**src/rtl/ula_defs_pkg.sv**
```systemverilog
// Shared ALU encodings: result-mux selector codes, aluOp classes and R-type funct values.
// Used by the execute stage and by the hazard unit through ula_controle.
package ula_defs;

    localparam logic [3:0] SEL_AND = 4'b0000;
    localparam logic [3:0] SEL_OR  = 4'b0001;
    localparam logic [3:0] SEL_ADD = 4'b0010;
    localparam logic [3:0] SEL_SUB = 4'b0110;
    localparam logic [3:0] SEL_SLT = 4'b0111;
    localparam logic [3:0] SEL_NOR = 4'b1100;

    localparam logic [1:0] ALUOP_ADD    = 2'b00;
    localparam logic [1:0] ALUOP_SUB    = 2'b01;
    localparam logic [1:0] ALUOP_R      = 2'b10;
    localparam logic [1:0] ALUOP_ILEGAL = 2'b11;

    localparam logic [5:0] F_ADD = 6'b100000;
    localparam logic [5:0] F_SUB = 6'b100010;
    localparam logic [5:0] F_AND = 6'b100100;
    localparam logic [5:0] F_OR  = 6'b100101;
    localparam logic [5:0] F_SLT = 6'b101010;
    localparam logic [5:0] F_NOR = 6'b100111;

    typedef struct packed {
        logic [3:0] seletor;
        logic       erro_op;
    } ula_ctrl_t;

endpackage

```
**src/rtl/ula_controle.sv**
```systemverilog
// Combinational ALU control: (aluOp, funct) -> mux selector plus illegal-op flag.
// Illegal encodings fall back to ADD so the datapath always produces a defined result.
module ula_controle
    import ula_defs::*;
(
    input  logic [1:0] aluOp_i,
    input  logic [5:0] funct_i,
    output logic [3:0] seletor_o,
    output logic       erro_op_o
);

    ula_ctrl_t ctrl;

    always_comb begin
        ctrl = '{seletor: SEL_ADD, erro_op: 1'b0};
        case (aluOp_i)
            ALUOP_ADD: ctrl.seletor = SEL_ADD;
            ALUOP_SUB: ctrl.seletor = SEL_SUB;
            ALUOP_R: begin
                case (funct_i)
                    F_ADD:   ctrl.seletor = SEL_ADD;
                    F_SUB:   ctrl.seletor = SEL_SUB;
                    F_AND:   ctrl.seletor = SEL_AND;
                    F_OR:    ctrl.seletor = SEL_OR;
                    F_SLT:   ctrl.seletor = SEL_SLT;
                    F_NOR:   ctrl.seletor = SEL_NOR;
                    default: ctrl.erro_op = 1'b1;
                endcase
            end
            default: ctrl.erro_op = 1'b1;
        endcase
    end

    assign seletor_o = ctrl.seletor;
    assign erro_op_o = ctrl.erro_op;

endmodule

```
**src/rtl/estagio_ula_ex.sv**
```systemverilog
// Execute-stage ALU front end: computes all six candidate results and registers them,
// the selector and the flags in a single valid/ready stage feeding the 6-way result mux.
module estagio_ula_ex
    import ula_defs::*;
#(
    parameter int LARGURA = 32
) (
    input  logic               clock,
    input  logic               reset,
    input  logic               flush,
    input  logic               valido_entrada,
    output logic               pronto_entrada,
    input  logic [LARGURA-1:0] operandoA,
    input  logic [LARGURA-1:0] operandoB,
    input  logic [1:0]         aluOp,
    input  logic [5:0]         funct,
    output logic               valido_saida,
    input  logic               pronto_saida,
    output logic [LARGURA-1:0] entrada1,
    output logic [LARGURA-1:0] entrada2,
    output logic [LARGURA-1:0] entrada3,
    output logic [LARGURA-1:0] entrada4,
    output logic [LARGURA-1:0] entrada5,
    output logic [LARGURA-1:0] entrada6,
    output logic [3:0]         seletor,
    output logic               zero,
    output logic               overflow,
    output logic               erro_op
);

    localparam int MSB = LARGURA - 1;

    function automatic logic ovf_soma(input logic sa, input logic sb, input logic sr);
        return (sa == sb) && (sr != sa);
    endfunction

    function automatic logic ovf_sub(input logic sa, input logic sb, input logic sr);
        return (sa != sb) && (sr != sa);
    endfunction

    logic [3:0]         sel_w;
    logic               erro_w;
    logic [LARGURA-1:0] and_w, or_w, add_w, sub_w, slt_w, nor_w, res_sel_w;
    logic               ovf_add_w, ovf_sub_w, ovf_w;
    logic               carga;

    logic [LARGURA-1:0] and_q, or_q, add_q, sub_q, slt_q, nor_q;
    logic [3:0]         sel_q;
    logic               zero_q, ovf_q, erro_q, valido_q;
    logic               valido_d;

    ula_controle u_controle (
        .aluOp_i   (aluOp),
        .funct_i   (funct),
        .seletor_o (sel_w),
        .erro_op_o (erro_w)
    );

    assign and_w     = operandoA & operandoB;
    assign or_w      = operandoA | operandoB;
    assign nor_w     = ~(operandoA | operandoB);
    assign add_w     = operandoA + operandoB;
    assign sub_w     = operandoA - operandoB;
    assign ovf_add_w = ovf_soma(operandoA[MSB], operandoB[MSB], add_w[MSB]);
    assign ovf_sub_w = ovf_sub(operandoA[MSB], operandoB[MSB], sub_w[MSB]);
    // Signed compare: the sign of the difference is wrong exactly when it overflowed.
    assign slt_w     = {{(LARGURA-1){1'b0}}, sub_w[MSB] ^ ovf_sub_w};

    always_comb begin
        res_sel_w = add_w;
        ovf_w     = 1'b0;
        case (sel_w)
            SEL_AND: res_sel_w = and_w;
            SEL_OR:  res_sel_w = or_w;
            SEL_ADD: begin res_sel_w = add_w; ovf_w = ovf_add_w; end
            SEL_SUB: begin res_sel_w = sub_w; ovf_w = ovf_sub_w; end
            SEL_SLT: res_sel_w = slt_w;
            SEL_NOR: res_sel_w = nor_w;
            default: res_sel_w = add_w;
        endcase
    end

    assign pronto_entrada = ~valido_q | pronto_saida;
    assign carga          = valido_entrada & pronto_entrada & ~flush;

    always_comb begin
        valido_d = valido_q;
        if (flush)             valido_d = 1'b0;
        else if (carga)        valido_d = 1'b1;
        else if (pronto_saida) valido_d = 1'b0;
    end

    always_ff @(posedge clock or posedge reset) begin
        if (reset) begin
            valido_q <= 1'b0;
            and_q    <= '0;
            or_q     <= '0;
            add_q    <= '0;
            sub_q    <= '0;
            slt_q    <= '0;
            nor_q    <= '0;
            sel_q    <= '0;
            zero_q   <= 1'b0;
            ovf_q    <= 1'b0;
            erro_q   <= 1'b0;
        end else begin
            valido_q <= valido_d;
            if (carga) begin
                and_q  <= and_w;
                or_q   <= or_w;
                add_q  <= add_w;
                sub_q  <= sub_w;
                slt_q  <= slt_w;
                nor_q  <= nor_w;
                sel_q  <= sel_w;
                zero_q <= (res_sel_w == '0);
                ovf_q  <= ovf_w;
                erro_q <= erro_w;
            end
        end
    end

    assign valido_saida = valido_q;
    assign entrada1     = and_q;
    assign entrada2     = or_q;
    assign entrada3     = add_q;
    assign entrada4     = sub_q;
    assign entrada5     = slt_q;
    assign entrada6     = nor_q;
    assign seletor      = sel_q;
    assign zero         = zero_q;
    assign overflow     = ovf_q;
    assign erro_op      = erro_q;

endmodule
```
**config.mk**
```make
export PLATFORM = asap7
export DESIGN_NAME = estagio_ula_ex
export DESIGN_NICKNAME = d
export VERILOG_FILES = /design/src/rtl/ula_defs_pkg.sv /design/src/rtl/ula_controle.sv /design/src/rtl/estagio_ula_ex.sv
export SDC_FILE = /design/constraint.sdc
export NUM_CORES = 1
export LEC_CHECK = 0
export ABC_AREA = 1
export BUFFER_PORTS_ARGS = -buffer_cell BUFx2_ASAP7_75t_R
export CORE_MARGIN = 1.2
export CORE_UTILIZATION = 28
export CORNER = BC
export DETAILED_ROUTE_END_ITERATION = 8
export GPL_TIMING_DRIVEN = 0
export PLACE_DENSITY_LB_ADDON = 0.08
export RECOVER_POWER = 25
export SYNTH_ARGS = -nofsm -noshare
export SYNTH_HDL_FRONTEND = slang
export SYNTH_SLANG_ARGS = --single-unit
```
**constraint.sdc**
```tcl
# times in ps, capacitances in fF
create_clock -name clock -period 450 [get_ports clock]
set_input_delay 67.5 -clock clock [delete_from_list [all_inputs] [get_ports clock]]
set_output_delay 67.5 -clock clock [all_outputs]
set_load 5 [all_outputs]
```
**asap7_excerpts/config.mk**
```make
# Some lines of asap7/config.mk
# The design's config.mk overrides what is set with ?=.
export DONT_USE_CELLS          = *x1p*_ASAP7* *xp*_ASAP7*
export DONT_USE_CELLS          += SDF* ICG*
export IO_PLACER_H             ?= M4
export IO_PLACER_V             ?= M5
export MIN_ROUTING_LAYER       ?= M2
export MIN_CLK_ROUTING_LAYER   ?= M4
export MAX_ROUTING_LAYER       ?= M7
```
**asap7_excerpts/tech.lef**
```lef
# Some lines of asap7/lef/asap7_tech_1x_201209.lef
LAYER M1
  TYPE ROUTING ;
  DIRECTION VERTICAL ;
  PITCH 0.036 ;
  WIDTH 0.018 ;
END M1
LAYER M2
  TYPE ROUTING ;
  DIRECTION HORIZONTAL ;
  WIDTH 0.018 ;
  PITCH 0.045 0.036 ;
END M2
LAYER M3
  TYPE ROUTING ;
  DIRECTION VERTICAL ;
  PITCH 0.036 ;
  WIDTH 0.018 ;
END M3
LAYER M4
  TYPE ROUTING ;
  DIRECTION HORIZONTAL ;
  PITCH 0.048 ;
  WIDTH 0.024 ;
END M4
LAYER M5
  TYPE ROUTING ;
  DIRECTION VERTICAL ;
  PITCH 0.048 ;
  WIDTH 0.024 ;
END M5
LAYER M6
  TYPE ROUTING ;
  DIRECTION HORIZONTAL ;
  PITCH 0.064 ;
  WIDTH 0.032 ;
END M6
LAYER M7
  TYPE ROUTING ;
  DIRECTION VERTICAL ;
  PITCH 0.064 ;
  WIDTH 0.032 ;
  TYPE ROUTING ;
  DIRECTION VERTICAL ;
END M7
# Some lines of asap7/lef/asap7sc7p5t_28_R_1x_220121a.lef
SITE asap7sc7p5t
  CLASS CORE ;
  SIZE 0.054 BY 0.270 ;
END asap7sc7p5t
```
**asap7_excerpts/setRC.tcl**
```tcl
# Some lines of asap7/setRC.tcl
# kohm/um and fF/um, for estimates until the routed wires are extracted.
set_layer_rc -layer M2 -resistance 4.62311E-02 -capacitance 1.84542E-01
set_layer_rc -layer M3 -resistance 3.63251E-02 -capacitance 1.53955E-01
set_layer_rc -layer M4 -resistance 2.03083E-02 -capacitance 1.89434E-01
set_layer_rc -layer M5 -resistance 1.93005E-02 -capacitance 1.71593E-01
set_layer_rc -layer M6 -resistance 1.18619E-02 -capacitance 1.76146E-01
set_layer_rc -layer M7 -resistance 1.25311E-02 -capacitance 1.47030E-01
set_wire_rc -signal -resistance 3.23151E-02 -capacitance 1.73323E-01
set_wire_rc -clock -resistance 5.13971E-02 -capacitance 1.44549E-01
```
**asap7_excerpts/cells.lib**
```liberty
/* Parts of the Liberty data used for synthesis and timing (excerpt, values as in the source). It
   holds, for a selection of cell families, the type with the most instances after synthesis of the
   first run. It also covers part of the worst setup path after layout of the first run. Delay
   tables are given for some arcs of that path. Units and nominal conditions, the same in each file,
   are given once. Other cells, attributes and tables are omitted. */
/* asap7/lib/NLDM/asap7sc7p5t_AO_RVT_FF_nldm_211120.lib.gz */
library (asap7sc7p5t_AO_RVT_FF_nldm_211120) {
  delay_model : table_lookup;
  capacitive_load_unit (1,ff);
  leakage_power_unit : "1pW";
  time_unit : "1ps";
  voltage_unit : "1V";
  input_threshold_pct_fall : 50;
  input_threshold_pct_rise : 50;
  nom_temperature : 0;
  nom_voltage : 0.77;
  output_threshold_pct_fall : 50;
  output_threshold_pct_rise : 50;
  slew_lower_threshold_pct_fall : 10;
  slew_lower_threshold_pct_rise : 10;
  slew_upper_threshold_pct_fall : 90;
  slew_upper_threshold_pct_rise : 90;
  operating_conditions (PVT_0P77V_0C) {
    process : 1;
    temperature : 0;
    voltage : 0.77;
  }
  cell (AO21x1_ASAP7_75t_R) {
    area : 0.08748;
    leakage_power () {
      value : 82.0151;
    }
    pin (Y) {
      direction : output;
      function : "(A1 * A2) + (B)";
    }
    pin (A1) {
      direction : input;
      capacitance : 0.620008;
    }
    pin (A2) {
      direction : input;
      capacitance : 0.634173;
    }
    pin (B) {
      direction : input;
      capacitance : 0.634463;
    }
  }
}
/* asap7/lib/NLDM/asap7sc7p5t_INVBUF_RVT_FF_nldm_220122.lib.gz */
library (asap7sc7p5t_INVBUF_RVT_FF_nldm_211120) {
  lu_table_template (delay_template_7x7_x1) {
    variable_1 : input_net_transition;
    variable_2 : total_output_net_capacitance;
  }
  cell (BUFx2_ASAP7_75t_R) {
    area : 0.0729;
    pin (Y) {
      direction : output;
      function : "A";
      timing () {
        related_pin : "A";
        timing_sense : positive_unate;
        timing_type : combinational;
        cell_fall (delay_template_7x7_x1) {
          index_1 ("5, 10, 20, 40, 80, 160, 320");
          index_2 ("1.44, 2.88, 5.76, 11.52, 23.04, 46.08, 92.16");
          values ( \
            "13.3951, 15.6055, 19.421, 26.363, 39.8217, 66.6058, 120.096", \
            "15.033, 17.2451, 21.0313, 27.9712, 41.4448, 68.2199, 121.71", \
            "18.1586, 20.3794, 24.1683, 31.066, 44.5322, 71.325, 124.821", \
            "22.9131, 25.2633, 29.1814, 36.1697, 49.6531, 76.4239, 129.922", \
            "29.5341, 32.0679, 36.0939, 43.2757, 56.7233, 83.4518, 136.725", \
            "38.7051, 41.5085, 45.8997, 53.2235, 66.7106, 93.3994, 146.873", \
            "51.8613, 55.0698, 59.9474, 67.7138, 81.4166, 108.192, 161.789" \
          );
        }
      }
    }
    pin (A) {
      direction : input;
      capacitance : 0.577042;
    }
  }
  cell (INVx1_ASAP7_75t_R) {
    area : 0.04374;
    leakage_power () {
      value : 32.6162;
    }
    pin (Y) {
      direction : output;
      function : "!A";
    }
    pin (A) {
      direction : input;
      capacitance : 0.683716;
    }
  }
}
/* asap7/lib/NLDM/asap7sc7p5t_SIMPLE_RVT_FF_nldm_211120.lib.gz */
library (asap7sc7p5t_SIMPLE_RVT_FF_nldm_250407) {
  lu_table_template (delay_template_7x7) {
    variable_1 : input_net_transition;
    variable_2 : total_output_net_capacitance;
  }
  cell (NAND2x1_ASAP7_75t_R) {
    area : 0.08748;
    pin (Y) {
      direction : output;
      function : "(!A) + (!B)";
      timing () {
        related_pin : "A";
        timing_sense : negative_unate;
        timing_type : combinational;
        cell_rise (delay_template_7x7) {
          index_1 ("5, 10, 20, 40, 80, 160, 320");
          index_2 ("0.72, 1.44, 2.88, 5.76, 11.52, 23.04, 46.08");
          values ( \
            "7.75494, 9.7572, 13.6493, 21.2951, 36.4812, 66.7706, 127.311", \
            "9.39398, 11.4082, 15.3268, 23.0008, 38.2052, 68.507, 129.047", \
            "12.2943, 14.6909, 18.764, 26.4519, 41.6977, 72.0438, 132.584", \
            "16.4925, 19.5726, 24.8797, 33.49, 48.736, 79.0879, 139.679", \
            "22.6271, 26.6672, 33.6571, 44.9163, 62.784, 93.2773, 153.858", \
            "31.9254, 37.2873, 46.4897, 61.2265, 84.8613, 121.191, 182.38", \
            "47.13, 54.009, 65.6682, 85.2453, 116.418, 164.373, 238.201" \
          );
        }
      }
    }
    pin (A) {
      direction : input;
      capacitance : 1.07898;
    }
    pin (B) {
      direction : input;
      capacitance : 1.08055;
    }
  }
  cell (NOR2x1_ASAP7_75t_R) {
    area : 0.08748;
    cell_leakage_power : 45.8729;
    leakage_power () {
      value : 45.8729;
    }
    pin (Y) {
      direction : output;
      function : "(!A * !B)";
    }
    pin (A) {
      direction : input;
      capacitance : 1.08944;
    }
    pin (B) {
      direction : input;
      capacitance : 1.10419;
    }
  }
}
/* asap7/lib/NLDM/asap7sc7p5t_SEQ_RVT_FF_nldm_220123.lib */
library (asap7sc7p5t_SEQ_RVT_FF_nldm_220123) {
  cell (DFFASRHQNx1_ASAP7_75t_R) {
    area : 0.37908;
    leakage_power () {
      value : 190.671;
    }
    pin (QN) {
      direction : output;
      function : "IQN";
    }
    pin (CLK) {
      direction : input;
      capacitance : 0.503152;
    }
    pin (D) {
      direction : input;
      capacitance : 0.623429;
    }
    pin (RESETN) {
      direction : input;
      capacitance : 0.802909;
    }
    pin (SETN) {
      direction : input;
      capacitance : 1.16446;
    }
    ff (IQN,IQNN) {
      clear : "!SETN";
      clocked_on : "CLK";
      next_state : "!D";
      preset : "!RESETN";
    }
  }
}
```
Yosys cells after proc, flatten, opt, wreduce, memory -nomap -nowiden:

Index checks and enable logic that the tools add are counted.

* add/sub/neg operators: 2
* equality and inequality tests: 17
* multiplexer cells: 9
* bitwise operators: 9
* reductions and logical operators: 8

Operator list (count)
* one-hot mux 32 bit (5 select lines): 1
* == test 6 bit, second input constant: 6
* adder 32 bit: 1
* bitwise AND 32 bit: 1
* zero test 32 bit: 1
* inverter 32 bit: 1
* bitwise OR 32 bit: 1
* subtractor 32 bit: 1
* one-hot mux 4 bit (5 select lines): 1
* == test 4 x 3 -> 1 bit, second input constant: 2
* one-hot mux 4 bit (2 select lines): 1
* OR reduction 6 bit: 1
* == test 4 x 1 -> 1 bit, second input constant: 1
* == test 4 x 2 -> 1 bit, second input constant: 1
* == test 4 bit, second input constant: 1
* zero test 4 bit: 1
* two-way mux 1 bit: 4
* one-hot mux 1 bit (2 select lines): 2
* != test 1 bit: 3
* nonzero test 3 bit: 1
* bitwise AND 1 bit: 2
* == test 2 x 1 -> 1 bit, second input constant: 1
* == test 2 bit, second input constant: 1
* logical AND 1 bit: 2
* other kinds (6): 7

* register bits: 169
* bits of input ports: 77
* output and inout port bits: 201

Depth between registers and ports, before layout:

Gate-level depths: netlist of the first run.

* depth after elaboration: 6
* depth in mapped cells: 19
* depth with buffers taken out: 19

Cells and area by module:

A second synthesis of the first run with hierarchy kept.

* cell total of the unflattened synthesis: 1661
* area total of the unflattened synthesis: 194.074 um2

Modules (own cells, without submodules)
* estagio_ula_ex: times used 1, cells each 1629, area an instance 190.502 um2, seq. area each 63.685 um2
* ula_controle: times used 1, cells each 32, area an instance 3.572 um2, seq. area each 0.000 um2

Least setup slack after synthesis of the first run:

OpenSTA, ideal clock, no wires.

* path kind: input port to flip-flop
* start: input port operandoB[9]
* end: register zero_q, in the netlist zero
* setup time: 15.0 ps
* arrival: 290.0 ps
* setup slack: 145.1 ps
* stages: 17
* path through: BUFx3 > XNOR2x2 > NAND2x2 > INVx1 > AOI21x1 > OAI21x1 > NAND2x2 > INVx2 > OAI21x1 > NAND2x1 > XOR2x2 > NAND2x1 > OAI21x1 > NAND2x1 > NOR2x1 > OAI21x1 > NAND2x1

* cells in the longest elaborated chain, start to end: 6

Ends and longest elaborated chain
* from (decl): RTL line estagio_ula_ex.sv:14 `input logic [LARGURA-1:0] operandoB,`
* subtractor 32 bit: RTL line estagio_ula_ex.sv:63 `assign sub_w = operandoA - operandoB;`
* != test 1 bit: RTL line estagio_ula_ex.sv:38 `return (sa != sb) && (sr != sa);`
* logical AND 1 bit: RTL line estagio_ula_ex.sv:38
* XOR 1 bit: RTL line estagio_ula_ex.sv:67 `assign slt_w = {{(LARGURA-1){1'b0}}, sub_w[MSB] ^ ovf_sub_w};`
* one-hot mux 32 bit (5 select lines) *: RTL line estagio_ula_ex.sv:72 `case (sel_w)`
* zero test 32 bit *: RTL line estagio_ula_ex.sv:116 `zero_q <= (res_sel_w == '0);`
* to (signal assigned): RTL line estagio_ula_ex.sv:116
* to (decl): RTL line estagio_ula_ex.sv:49 `logic zero_q, ovf_q, erro_q, valido_q;`

Mark *: on every way between the ends. The rest lies on a longest branch, timed or not.
A chain may end at the register's enable or synchronous reset.

Worst setup path in the final report of the first run:

* start: input port operandoA[0]
* end: register zero_q, in the netlist zero

RTL lines
* from (decl): RTL line estagio_ula_ex.sv:13 `input logic [LARGURA-1:0] operandoA,`
* bitwise AND 32 bit: RTL line estagio_ula_ex.sv:59 `assign and_w = operandoA & operandoB;`
* via and_w[0]: RTL line estagio_ula_ex.sv:43 `logic [LARGURA-1:0] and_w, or_w, add_w, sub_w, slt_w, nor_w, res_sel_w;`
* one-hot mux 32 bit (5 select lines): RTL line estagio_ula_ex.sv:72
* zero test 32 bit: RTL line estagio_ula_ex.sv:116

The timed path passes the listed nets, and every way through them passes these cells.

Cells and area after synthesis of the first run, for the excerpt's cell types:

Instances and area
* INVx1: count 350, area of all instances 15.309 um2
* NOR2x1: count 244, area of all instances 21.345 um2
* DFFASRHQNx1: count 168, area of all instances 63.685 um2
* AO21x1: count 160, area of all instances 13.997 um2
* NAND2x1: count 156, area of all instances 13.647 um2
* BUFx2: count 67, area of all instances 4.884 um2
* types not in the excerpt (29): count 554, area of all instances 65.668 um2
* all cells: count 1699, area of all instances 198.536 um2

Worst setup path after layout of the first run, arc by arc:

With extracted wires. A load is pins plus wire; the timer also models wire resistance, so a delay can differ from the table's value at that load.

* path kind: input port to flip-flop
* arrival at the input port: 67.5 ps

Arcs
* BUFx2: timing arc A to Y, transitions fall to fall, wire delay to the input 0.1 ps, input transition 0.2 ps, output load 3.14 fF, arc delay 14.2 ps
* AND2x2: timing arc B to Y, transitions fall to fall, wire delay to the input 0.3 ps, input transition 11.5 ps, output load 5.94 fF, arc delay 21.9 ps
* FAx1: timing arc CI to CON, transitions fall to rise, wire delay to the input 0.6 ps, input transition 19.1 ps, output load 3.53 fF, arc delay 32.5 ps
* INVx1: timing arc A to Y, transitions rise to fall, wire delay to the input 0.4 ps, input transition 55.7 ps, output load 1.09 fF, arc delay 12.3 ps
* NAND2x1: timing arc A to Y, transitions fall to rise, wire delay to the input 0.1 ps, input transition 16.1 ps, output load 1.16 fF, arc delay 12.5 ps
* NOR2x1: timing arc B to Y, transitions rise to fall, wire delay to the input 0.1 ps, input transition 14.4 ps, output load 1.42 fF, arc delay 10.0 ps
* OAI21x1: timing arc A1 to Y, transitions fall to rise, wire delay to the input 0.2 ps, input transition 14.9 ps, output load 4.69 fF, arc delay 20.2 ps
* NOR2x1: timing arc B to Y, transitions rise to fall, wire delay to the input 1.8 ps, input transition 34.8 ps, output load 3.99 fF, arc delay 21.8 ps
* OAI21x1: timing arc A2 to Y, transitions fall to rise, wire delay to the input 0.6 ps, input transition 28.5 ps, output load 3.31 fF, arc delay 19.4 ps
* AOI21x1: timing arc A2 to Y, transitions rise to fall, wire delay to the input 0.7 ps, input transition 28.0 ps, output load 2.91 fF, arc delay 14.3 ps
* NOR2x1: timing arc B to Y, transitions fall to rise, wire delay to the input 0.4 ps, input transition 20.2 ps, output load 0.99 fF, arc delay 10.2 ps
* XOR2x2: timing arc A to Y, transitions rise to rise, wire delay to the input 0.1 ps, input transition 12.9 ps, output load 3.74 fF, arc delay 29.5 ps
* NOR3x1: timing arc C to Y, transitions rise to fall, wire delay to the input 0.6 ps, input transition 16.3 ps, output load 2.93 fF, arc delay 18.3 ps
* NAND3x1: timing arc A to Y, transitions fall to rise, wire delay to the input 0.8 ps, input transition 24.1 ps, output load 1.13 fF, arc delay 13.5 ps
* NOR2x1: timing arc B to Y, transitions rise to fall, wire delay to the input 0.0 ps, input transition 17.7 ps, output load 1.50 fF, arc delay 11.0 ps
* OAI21x1: timing arc A2 to Y, transitions fall to rise, wire delay to the input 0.2 ps, input transition 12.7 ps, output load 1.59 fF, arc delay 11.6 ps
* NAND2x1: timing arc B to Y, transitions rise to fall, wire delay to the input 0.3 ps, input transition 15.9 ps, output load 0.71 fF, arc delay 7.0 ps

* arrival: 354.9 ps
* required time: 503.4 ps
* setup slack: 148.5 ps

==> results, run 1 <==
- The run finished with clean final reports.
- The final count of pins violating max slew was 0.
- The core region is 703 um^2.
- The number of I/O port buffers is 231.
- Counting flops with an async set or reset pin after synthesis yields a share of 100%.
- The global-route wire length before repair is 9.12 mm.
- The placed instances occupy a cell area of 232 um^2.
- Including well taps, the total number of placed cells is 2,376.
- For this design the top-level I/O count stands at 278.
- The leading cell type by number of instances after synthesis is INVx1.
- The share of post-route cells with drive strength above 1 is 27.4%.
- For the worst setup path, the data arrival time is 355 ps.
- The critical path goes through BUFx2 > AND2x2 > FAx1 > INVx1 > NAND2x1 > NOR2x1 > OAI21x1 > NOR2x1 > OAI21x1 > AOI21x1 > NOR2x1 > XOR2x2 > NOR3x1 > NAND3x1 > NOR2x1 > OAI21x1 > NAND2x1.
- The setup slack at placement is 88.2 ps.
- Across the run, the number of max-cap violations was 0.
- The final setup slack of the worst path is 149 ps.
- The number of antenna diodes in the final layout is 0.
- The netlist uses 35 different library cells.
- The number of endpoints failing setup at the final stage is 0.
- The floorplan step set the die height to 29.0 um.
- The insertion delay to the later sink of the worst-skew pair is 63 ps.
- STA classifies the critical path startpoint as an input pin.
- VDD sags by at most 0.00389 V.
- For this run, the number of Yosys warnings is 1.
- The floorplan step defined a die boundary enclosing 843 um^2.
- For this run, the total global-route usage over all layers was measured as 9.17%.
- The CTS root buffer is BUFx8.
- The critical path required time is 503 ps.
- After clock tree synthesis, the clock-pin slew on the worst setup and hold paths is 12 ps.
- The tightest min-delay check is of the input pin to flip-flop type.
- The slowest library cell on the worst path is FAx1.
- Detailed routing inserted a total of 15,500 vias.
- The sum of buffers and inverters on the critical path is 2.
- The post-synthesis sequential area ratio is 32.1%.
- Dividing total power by cell area gives a power density of 9540 mW/mm^2.
- The number of hold violations in the final report is 0.
- The slew at the pin closest to its max-slew limit is 235 ps.
- The post-route standard cell area excluding fillers is 240 um^2.
- The count of non-filler cells in the finished layout is 2,408.
- The shortest period the worst path allows is 301 ps.
- The number of buffers inserted for hold repair after clock tree synthesis is 0.
- The synthesized area is 199 um^2.
- The period utilization is 67.0%.
- Wires add up to 6.42 mm.
- After the first detailed-routing iteration, the DRC count stood at 201.
- The number of instances in the synthesized netlist is 1,699.
- The count of standard-cell rows is 98.
- The number of cells upsized or downsized after cts is 0.
- The remaining max-slew budget at the tightest pin is 26.6%.
- Entering global routing, the biggest net connects 54 pins.
- The number of setup buffers added after CTS is 0.
- The most numerous cell on the critical path is NOR2x1.
- Sorting the synthesized cells by area gives the leading types as DFFASRHQNx1 (32%), NOR2x1 (11%), INVx1 (7.7%), AO21x1 (7.1%), AOI21x1 (6.9%).
- Before antenna repair, the detailed router went through 4 iterations.
- The depth of the CTS H-tree is 4.
- The biggest fanout along the worst timing path is 5.
- Based on the critical path, the design can be clocked at up to 3320 MHz.
- In the routed layout, each cell is associated on average with a via count of 6.43.
- Setup repair after global routing left no endpoint under its margin.
- The final estimated routing congestion in global placement is 0.606.
- The longest clock path from root to sink contains 2 buffers.
- Detailed placement ended at an HPWL of 5.49 mm.
- The post-route clock skew is 4.26 ps.
- For this run, the slowest stage of the critical path takes 32 ps.
- After filler insertion, the fill cell instance count of the layout stands at 3,809.
- The largest area contributor in the synthesized netlist is DFFASRHQNx1.
- The clock tree from TritonCTS is done.
- Summed over all cells, the static leakage comes to 125 nW.
- By startpoint and endpoint, the worst setup path is classified as input pin to flip-flop.
- After global routing the overflow that remains totals 0.
- The mean post-synth cell area is 0.117 um^2.
- The number of buffers added by the clock tree synthesis step is 17.
- The final total power is 2.29 mW.
- The accumulated negative setup slack is 0 ps.
- The worst setup path is captured at a flip-flop.
- After the last flow step, the layout net total stands at 2,227.
- The top flip-flop cell by instance count after synthesis is DFFASRHQNx1.
- The tree built by TritonCTS fans out to 168 sinks.
- In the routed design, unresolved DRC markers number 0.
- The share of Yosys cell area claimed by the top area cell type is 32.1%.
- The relative area change from synthesis to final layout is 21.1%.
- The synthesized design contains 168 register bits.
- For this configuration, the core starts out at a cell density of 28.2%.
- The detail route stage leaves a number of antenna-violating nets equal to 0.
- Dividing the detail-routed wire length by the instance count gives 2.66 um.
- The x dimension of the die is 29.0 um.
- The number of global-route vias before repair is 14,000.
- Ranked by instance count, the synthesized netlist is headed by INVx1 (350), NOR2x1 (244), DFFASRHQNx1 (168).
- The kind of cell with the highest combined delay along the critical path is simple AND/OR/NAND/NOR gates.
[cell families (layout without fill, tap and decap cells)]
| logic type | count (synthesis) | in the layout | share of synthesized area (%) |
|---|---|---|---|
| AOI/OAI and AO/OA | 406 | 406 | 21.4 |
| xor gates and xnor gates | 78 | 78 | 6.30 |
| adders and majority gates | 4 | 4 | 0.301 |
| buffers and inverters | 446 | 712 | 11.4 |
| DFF | 168 | 168 | 32.1 |
| other | 2 | 199 | 0.0441 |
| and+or+nand+nor | 595 | 595 | 28.4 |
[path summary, 6_finish.rpt]
| kind | start | endpoint | slack, ps | cells after the start |
|---|---|---|---|---|
| setup / recovery | operandoA[0] | zero | 149 | 17 |
| hold / removal | flush | valido_saida | 23 | 3 |
| setup reg to reg | valido_saida | seletor[2] | 212 | 8 |
| hold reg to reg | entrada2[14] | entrada2[14] | 40 | 1 |
| max in group asynchronous | reset | entrada1[8] | 155 | 4 |
| min in group asynchronous | reset | entrada6[0] | 56 | 2 |
[layout make-up]
class	instances	area (um^2)	area share, %
buffer	81	6.43	2.67
timing repair buffer	234	17.1	7.10
multi-input combinational	1083	112	46.6
clock buffer	17	5.31	2.21
tie	199	8.70	3.62
clock inverter	15	3.67	1.53
inverter	365	16.2	6.75
tap	246	7.17	2.98
sequential	168	63.7	26.5
[report_power, final]
group	switching (mW)	internal [mW]	leakage, nW
clock network	0.313	0.377	7.03
logic	0.624	0.348	99.1
registers	0.0454	0.587	19.3
total	0.982	1.31	125
[layer usage]
| layer | track usage (%) | routed length [um] | up-vias |
|---|---|---|---|
| M2 | 22.2 | 2750 | 8672 |
| M5 | 2.69 | 259 | 4 |
| M4 | 3.31 | 535 | 181 |
| M3 | 17.0 | 2870 | 745 |
| M7 | 0 | 0 | - |
| M6 | 0 | 0 | 0 |
| M1 | - | - | 5870 |
[cell usage in the layout, fill, tap and decap left out, types with 3 or more instances in the layout]
cell type / instances
AND2x2: 94
AND3x1: 15
AND4x1: 12
AO21x1: 160
AOI21x1: 117
BUFx16f: 16
BUFx2: 301
BUFx3: 7
BUFx4f: 3
BUFx6f: 4
CKINVDCx6p67: 4
CKINVDCx8: 4
DFFASRHQNx1: 168
INVx1: 350
INVx2: 12
INVx3: 4
INVx5: 4
MAJx2: 3
NAND2x1: 156
NAND2x2: 13
NAND3x1: 25
NOR2x1: 244
NOR2x2: 16
NOR3x1: 4
OA211x2: 3
OA21x2: 19
OAI21x1: 103
OR4x1: 12
TIEHIx1: 168
TIELOx1: 31
XNOR2x2: 15
XOR2x2: 63
[state kept, by name, indices dropped and copies added, names as in the netlist, 4 cells and up]
register / cells
entrada6: 32
entrada3: 32
seletor: 4
entrada1: 32
entrada4: 31
entrada2: 32
[through the flow]
step / util, % / hold WS, ps
floorplan: - / 38.0
global placement: 32.9 / 39.3
detailed placement: 33.0 / 39.7
CTS: 34.3 / 13.7
global route: 34.2 / 19.2
finish: 34.2 / 23.2
[worst register-to-register path, delay by kind of cell (launching register included)]
kind                   cells  stage delay, ps
buffers and inverters      4             101
AND/OR/NAND/NOR            3              60
flip-flops                 1              45
AO/OA/AOI/OAI              1              15
Note: power is estimated with default switching activity, not from simulation.
==> run 2: changes to the inputs <==
--- a/config.mk
+++ b/config.mk
@@ -5,7 +5,7 @@
 export SDC_FILE = /design/constraint.sdc
 export NUM_CORES = 1
 export LEC_CHECK = 0
-export ABC_AREA = 1
+export ABC_AREA = 0
 export BUFFER_PORTS_ARGS = -buffer_cell BUFx2_ASAP7_75t_R
 export CORE_MARGIN = 1.2
 export CORE_UTILIZATION = 28
==> constraint.sdc (replaced) <==
# times in ps, capacitances in fF
create_clock -name clock -period 290 [get_ports clock]
set_input_delay 43.5 -clock clock [delete_from_list [all_inputs] [get_ports clock]]
set_output_delay 43.5 -clock clock [all_outputs]
set_load 5 [all_outputs]
==> results, run 2 <==
- In the final layout, flip-flops and latches occupy 63.7 um^2.
- In the final layout, the share of cells above drive strength 1 is 46.3%.
- The overall routing resource usage is 9.37%.
- By startpoint and endpoint, the worst setup path is classified as input pin to flip-flop.
- After global routing the overflow that remains totals 0.
- The largest area contributor in the synthesized netlist is DFFASRHQNx1.
- The switching share of power is 39.1%.
- Synthesis inferred 168 register bits.
- The routed design has 6.41 mm of wire.
- The remaining number of nets flagged by the antenna check after routing is 0.
- Summing all multi-input logic gate instances after layout gives 104 um^2.
- Measured along the y axis, the die boundary spans 28.3 um.
- The static leakage is 133 nW.
- The number of distinct standard cells referenced by the synthesized netlist is 51.
- The max-cap check violation count is 1.
- The core occupancy in the finished layout is 35.4%.
- The number of buffers added by the clock tree synthesis step is 17.
- The worst endpoint data arrival time is 338 ps.
- The worst setup path is captured at a flip-flop.
- Before antenna repair, the detailed router went through 4 iterations.
- The relative contribution of combinational cells to total power is 42.8%.
- In this run the cell area measured after placement is 220 um^2.
- TritonCTS built the clock tree.
- The area of the die is 799 um^2.
- At the worst endpoint, the required time is 339 ps.
- Dividing the detail-routed wire length by the instance count gives 2.88 um.
- The remaining routing DRC violations is 0.
- Input and output buffers added on the ports amount to 206.
- The sink count of the clock tree is 168.
- The element type at the critical path start is an input pin.
- The detailed router finished its first iteration with 294 violations.
- The clock reaches the later pin of the worst-skew pair after 86 ps.
- The commonest cells after synthesis are INVx1 (231), DFFASRHQNx1 (168), OA21x2 (119).
- Compared with the post-synthesis result, the final layout area differs by 25.2%.
- The fraction of the mapped netlist area in simple logic gates is 21.3%.
- The share of Yosys cell area claimed by the top area cell type is 34.0%.
- After layout, the worst path uses 99.8% of the clock period.
- The run finished, with violations left.
- Power spread over the standard cell area amounts to 15,300 mW/mm^2.
- The number of hold violations in the final report is 1.
- In this run, placement finished with an instance count of 2,097.
- The detailed placement HPWL is 5.13 mm.
- After synthesis, the mean cell area works out to 0.129 um^2.
- The number of instances in the synthesized netlist is 1,454.
- The clock edge transition at the registers on the reported setup and hold paths is 12 ps.
- Routability-driven placement finished with a final weighted congestion of 0.587.
- The final layout contains 2,052 nets.
- The area inside the core boundary is 662 um^2.
- The achievable clock frequency is 3460 MHz.
- The maximum clock path buffer count is 2.
- The initial utilization of the core area, before any placement, comes to 28.3%.
- For the final database, setup skew stands at 32.1 ps.
- The number of synthesis warnings is 1.
- Setup violations remaining at the end of the flow were counted as 0.
- The top flip-flop cell by instance count after synthesis is DFFASRHQNx1.
- The power spent charging and discharging nets is 1.40 mW.
- The global-route wire length before repair is 8.87 mm.
- The count of standard-cell rows is 95.
- The post-route standard cell area excluding fillers is 235 um^2.
- By area the synthesized netlist is led by DFFASRHQNx1 (34%), OA21x2 (6.5%), INVx1 (5.4%), XNOR2x2 (5.3%), AND2x2 (5.0%).
- The dominant combinational cell family by area after synthesis is compound AO/OA/AOI/OAI gates.
- Setup repair after global routing left no endpoint under its margin.
- The H-tree was split into 4 levels.
- The leading cell type by number of instances after synthesis is INVx1.
- The slew at the pin closest to its max-slew limit is 393 ps.
- Power comes to 3.58 mW.
- After filler insertion, the fill cell instance count of the layout stands at 3,479.
- The adder-cell share of the synthesized area is 3.05%.
- The share of the synthesized area in compound gates (AO/OA/AOI/OAI) is 22.8%.
- The shortest period the worst path allows is 289 ps.
- The x dimension of the die is 28.3 um.
- The clock group share of total power is 29.3%.
- The synthesized area is 187 um^2.
- Summing over every cut layer, the via total after detailed routing is 15,500.
- The maximum VDD drop is 0.00528 V.
- The final hold slack is -0.140 ps.
- The remaining max-slew budget at the tightest pin is -22.8%.
- The count of pins on the block boundary is 278.
- The share of synthesized flip-flops with an asynchronous set or reset is 100%.
- The count of non-filler cells in the finished layout is 2,225.
- The pin count of the biggest net entering global routing is 61.
- The number of vias per cell after detailed routing is 6.98.
- The checks that failed: hold timing, capacitance limit, slew limit.
- The library cells used most frequently in the layout, excluding fill and tap cells, are BUFx2 (385), INVx1 (231), DFFASRHQNx1 (168), TIEHIx1 (168), OA21x2 (119).
- Cell internal power was estimated by the tool at 2.18 mW.
- The path category of the worst min-delay check is input pin to flip-flop.
- The number of antenna repair diodes is 0.
- The CTS root buffer is BUFx8.
- The library cell used most frequently in the layout, excluding fill and tap cells, is BUFx2.
- The final count of pins violating max slew is 61.
- Of the synthesized area, sequential elements account for 34.0%.
- The xor-xnor portion of the synthesized cell area is 8.42%.
- The number of global-route vias before repair is 13,600.
- In this run, flip-flops and latches consume 27.9% of the power.
- In this run the worst path has a maximum fanout of 8.
-- run 2: kinds of logic after synthesis --
kind of cell	count (synthesis)
AOI/OAI and AO/OA	371
xor gates and xnor gates	98
adders and majority gates	43
buffers and inverters	348
DFF	168
other	2
and+or+nand+nor	424
-- run 2: timing repair --
item / in CTS / in global routing
endpoints found under the setup margin: 1 / 1
hold buffers: 25 / 59
hold endpoints to repair: 17 / 45
gates resized for setup: 6 / 2
pin swaps: 11 / 16
setup buffers: 7 / 6
-- run 2: cell type report --
class                   count  area share [%]
tie cells                 199            3.71
repair buffers            305            9.65
plain buffers             115            4.26
clock inverters            13            1.09
multi-input cells         936            44.5
well taps                 238            2.96
clock buffers              19            2.37
inverters                 232            4.33
flip-flops and latches    168            27.1
-- run 2: metal layers --
layer  GRT usage [%]  routed length (um)  share of wire, %  up-vias
M5              3.03                 275               4.3        4
M3              17.0                2800                44      836
M6                 0                   0                 0        0
M1                 -                   -                 -     5643
M7                 0                   0                 0        -
M2              23.0                2820                44     8840
M4              3.15                 504               7.9      200
-- run 2: per-stage QoR --
step / worst slack [ps] / setup TNS, ps / hold WS (ps)
final: 0.682 / 0 / -0.140
after global routing: 0.375 / 0 / 0.511
after CTS: -3.73 / -3.73 / 0.0508
after detailed placement: -82.4 / -242 / 38.1
after global placement: -84.6 / -328 / 37.9
after floorplan: -33.3 / -38.6 / 36.9
-- run 2: worst paths after layout --
kind,cells past startpoint,startpoint,slack (ps),to
min in group asynchronous,3,reset,88,entrada4[18]
hold / removal,4,operandoA[1],-0.1,entrada6[1]
setup / recovery,12,operandoB[8],0.7,zero
hold reg to reg,1,entrada6[19],38,entrada6[19]
setup reg to reg,9,valido_saida,20,zero
max in group asynchronous,4,reset,31,entrada2[21]
-- run 2: power groups by stage --
stage / combinational [mW] / clock (mW) / sequential, mW
after floorplan: 1.17 / 0 / 1.01
after global placement: 1.51 / 0 / 1.02
after detailed placement: 1.51 / 0 / 1.01
after CTS: 1.53 / 1.05 / 0.998
after global routing: 1.60 / 1.10 / 1.01
final: 1.53 / 1.05 / 0.999
-- run 2: critical path, cell delays in order --
cell	delay (ps)
BUFx2	18
XOR2x2	33
AND2x2	22
OA211x2	27
AO221x1	26
AOI221x1	19
XNOR2x2	32
OR5x1	33
OA21x2	22
OR4x1	30
OAI22x1	11
AO21x2	15
==> run 3: changes to the inputs <==
--- a/config.mk
+++ b/config.mk
@@ -8,7 +8,7 @@
 export ABC_AREA = 0
 export BUFFER_PORTS_ARGS = -buffer_cell BUFx2_ASAP7_75t_R
 export CORE_MARGIN = 1.2
-export CORE_UTILIZATION = 28
+export CORE_UTILIZATION = 35
 export CORNER = BC
 export DETAILED_ROUTE_END_ITERATION = 8
 export GPL_TIMING_DRIVEN = 0
==> results, run 3 (synthesis gave the netlist of run 2 again) <==
- The detailed placement HPWL is 4.78 mm.
- The flow ran to the end, but the final reports show violations.
- The pin count of the biggest net entering global routing is 63.
- The static leakage is 129 nW.
- The maximum clock path buffer count is 2.
- Across the routed clock network, the largest skew measured is 11.1 ps.
- The share of post-route cells with drive strength above 1 is 44.5%.
- The number of hold violations in the final report is 0.
- From left edge to right edge, the die measures 25.5 um.
- The final reports fail on capacitance limit, slew limit.
- The worst setup path is launched from an input pin.
- The ratio of total power to cell area is 15,500 mW/mm^2.
- The area of the die is 652 um^2.
- In the layout the commonest cells are BUFx2 (334), INVx1 (231), DFFASRHQNx1 (168), TIEHIx1 (168), OA21x2 (119).
- The remaining routing DRC violations is 0.
- Setup repair after global routing left no endpoint under its margin.
- In this run, the number of DRC markers left after iteration 0 of detailed routing was 328.
- Global routing consumed, over all layers together, 10.9% of the routing resources.
- The number of buffers added by the clock tree synthesis step is 17.
- The remaining max-slew budget at the tightest pin is -4.80%.
- The first detailed-routing pass took 3 iterations.
- Measured in cells, the most critical reg-to-reg path has a length of 7.
- The worst register-to-register path has a setup slack of 45 ps.
- The worst setup path startpoint is operandoB[9].
- The worst path in the final design needs a cycle of 285 ps, including I/O delays and setup.
- The first global-routing pass estimated 8.42 mm of wire.
- The count of pins on the block boundary is 278.
- The clock edge transition at the registers on the reported setup and hold paths is 12 ps.
- The CTS root buffer is BUFx8.
- The clock tree synthesis step divided the H-tree into 4 levels.
- Summed over all layers, the global routing overflow is 0.
- In this run the standard cell core region covers 529 um^2.
- The detailed router placed 15,200 vias in this run.
- The maximum VDD drop is 0.00486 V.
- The finished cells cover 228 um^2.
- At the end of the flow, the number of nets in the layout was 1,993.
- The area of placed instances is 218 um^2.
- STA puts the critical path data required time at 348 ps.
- The remaining number of nets flagged by the antenna check after routing is 0.
- The area growth from synthesis to layout is 21.4%.
- The slew at the pin closest to its max-slew limit is 335 ps.
- The number of global-route vias before repair is 13,300.
- STA classifies the critical path endpoint as a flip-flop.
- The most critical setup path has its endpoint at zero.
- Row generation in the floorplan step produced 85 rows.
- The number of vias per cell after detailed routing is 7.26.
- The final count of pins violating max slew is 50.
- The critical path is of the input pin to flip-flop type.
- The final layout contains routed wiring with a total length of 5.94 mm.
- Measured along the y axis, the die boundary spans 25.5 um.
- Routability-driven placement finished with a final weighted congestion of 0.581.
- The sink count of the clock tree is 168.
- The achievable clock frequency is 3510 MHz.
- The worst register-to-register path begins at valido_saida.
- The insertion delay to the later sink of the worst-skew pair is 71 ps.
- The worst register-to-register path ends at entrada2[8].
- The worst endpoint data arrival time is 343 ps.
- The number of I/O port buffers is 206.
- The library cell used most frequently in the layout, excluding fill and tap cells, is BUFx2.
- In this run the worst hold path is classified as input pin to flip-flop.
- The period utilization is 98.3%.
- The biggest fanout along the worst timing path is 9.
- The routed length per instance is 2.83 um.
- Once layout is complete, the utilization of the core stands at 43.0%.
- The repair_antennas step left the layout with diodes totalling 0.
- For this configuration, the core starts out at a cell density of 35.4%.
- The number of endpoints failing setup at the final stage is 0.
- The clock tree from TritonCTS is done.
- Max-cap violations in this run came to 1.
run 3: critical path, cell delays in order:
cell and delay, ps:
BUFx2 17, XOR2x2 38, AND4x1 36, AND3x1 24, AOI211x1 14, AO21x2 27
OAI21x1 18, XNOR2x2 29, OR5x1 32, OR4x2 32, OAI22x1 11, AO21x2 14
run 3: power breakdown:
| part | switching (mW) | internal, mW | leakage [nW] | total (mW) |
|---|---|---|---|---|
| clock network | 0.400 | 0.622 | 6.56 | 1.02 |
| logic | 0.876 | 0.635 | 103 | 1.51 |
| registers | 0.0725 | 0.927 | 19.7 | 1.00 |
run 3: worst min path at each step:
stage	start	cells after the start	slack, ps	endpoint
after CTS	operandoB[27]	3	0.7	entrada6[27]
final	operandoB[1]	4	3	entrada3[1]
after floorplan	entrada6[28]	1	37	entrada6[28]
after global routing	operandoB[24]	3	0.5	entrada6[24]
after global placement	entrada6[27]	1	38	entrada6[27]
after detailed placement	entrada6[17]	1	38	entrada6[17]
run 3: stage by stage:
step | setup WS (ps) | hold WS, ps | setup TNS (ps) | cells | power, mW
floorplan | -33.3 | 36.9 | -38.6 | 1651 | 2.17
global route | 3.92 | 0.457 | 0 | 2097 | 3.65
detailed placement | -80.4 | 38.0 | -229 | 2029 | 2.52
global placement | -81.3 | 37.9 | -225 | 2027 | 2.52
finish | 4.97 | 3.06 | 0 | 2097 | 3.53
CTS | -2.80 | 0.718 | -2.80 | 2085 | 3.54
run 3: layout make-up:
| class | count | area (um^2) |
|---|---|---|
| buffer | 116 | 10.2 |
| clock buffer | 23 | 6.05 |
| clock inverter | 8 | 0.977 |
| fill | 2920 | 302 |
| inverter | 232 | 10.2 |
| multi-input combinational | 936 | 104 |
| sequential | 168 | 63.7 |
| tap | 170 | 4.96 |
| tie | 199 | 8.70 |
| timing repair buffer | 245 | 18.5 |
run 3: layer usage:
layer	track usage [%]	vias up	wire, um
M2	26.4	8638	2520
M4	4.24	177	565
M3	19.9	892	2640
M7	0	-	0
M6	0	0	0
M5	2.83	0	206
M1	-	5523	-
run 3: timing repair:
item                                   in CTS  in global routing
setup endpoints to repair                   1                  0
setup buffers                               6                  0
hold buffers                               19                 12
endpoints found under the hold margin      33                 32
gates resized for setup                     6                  0
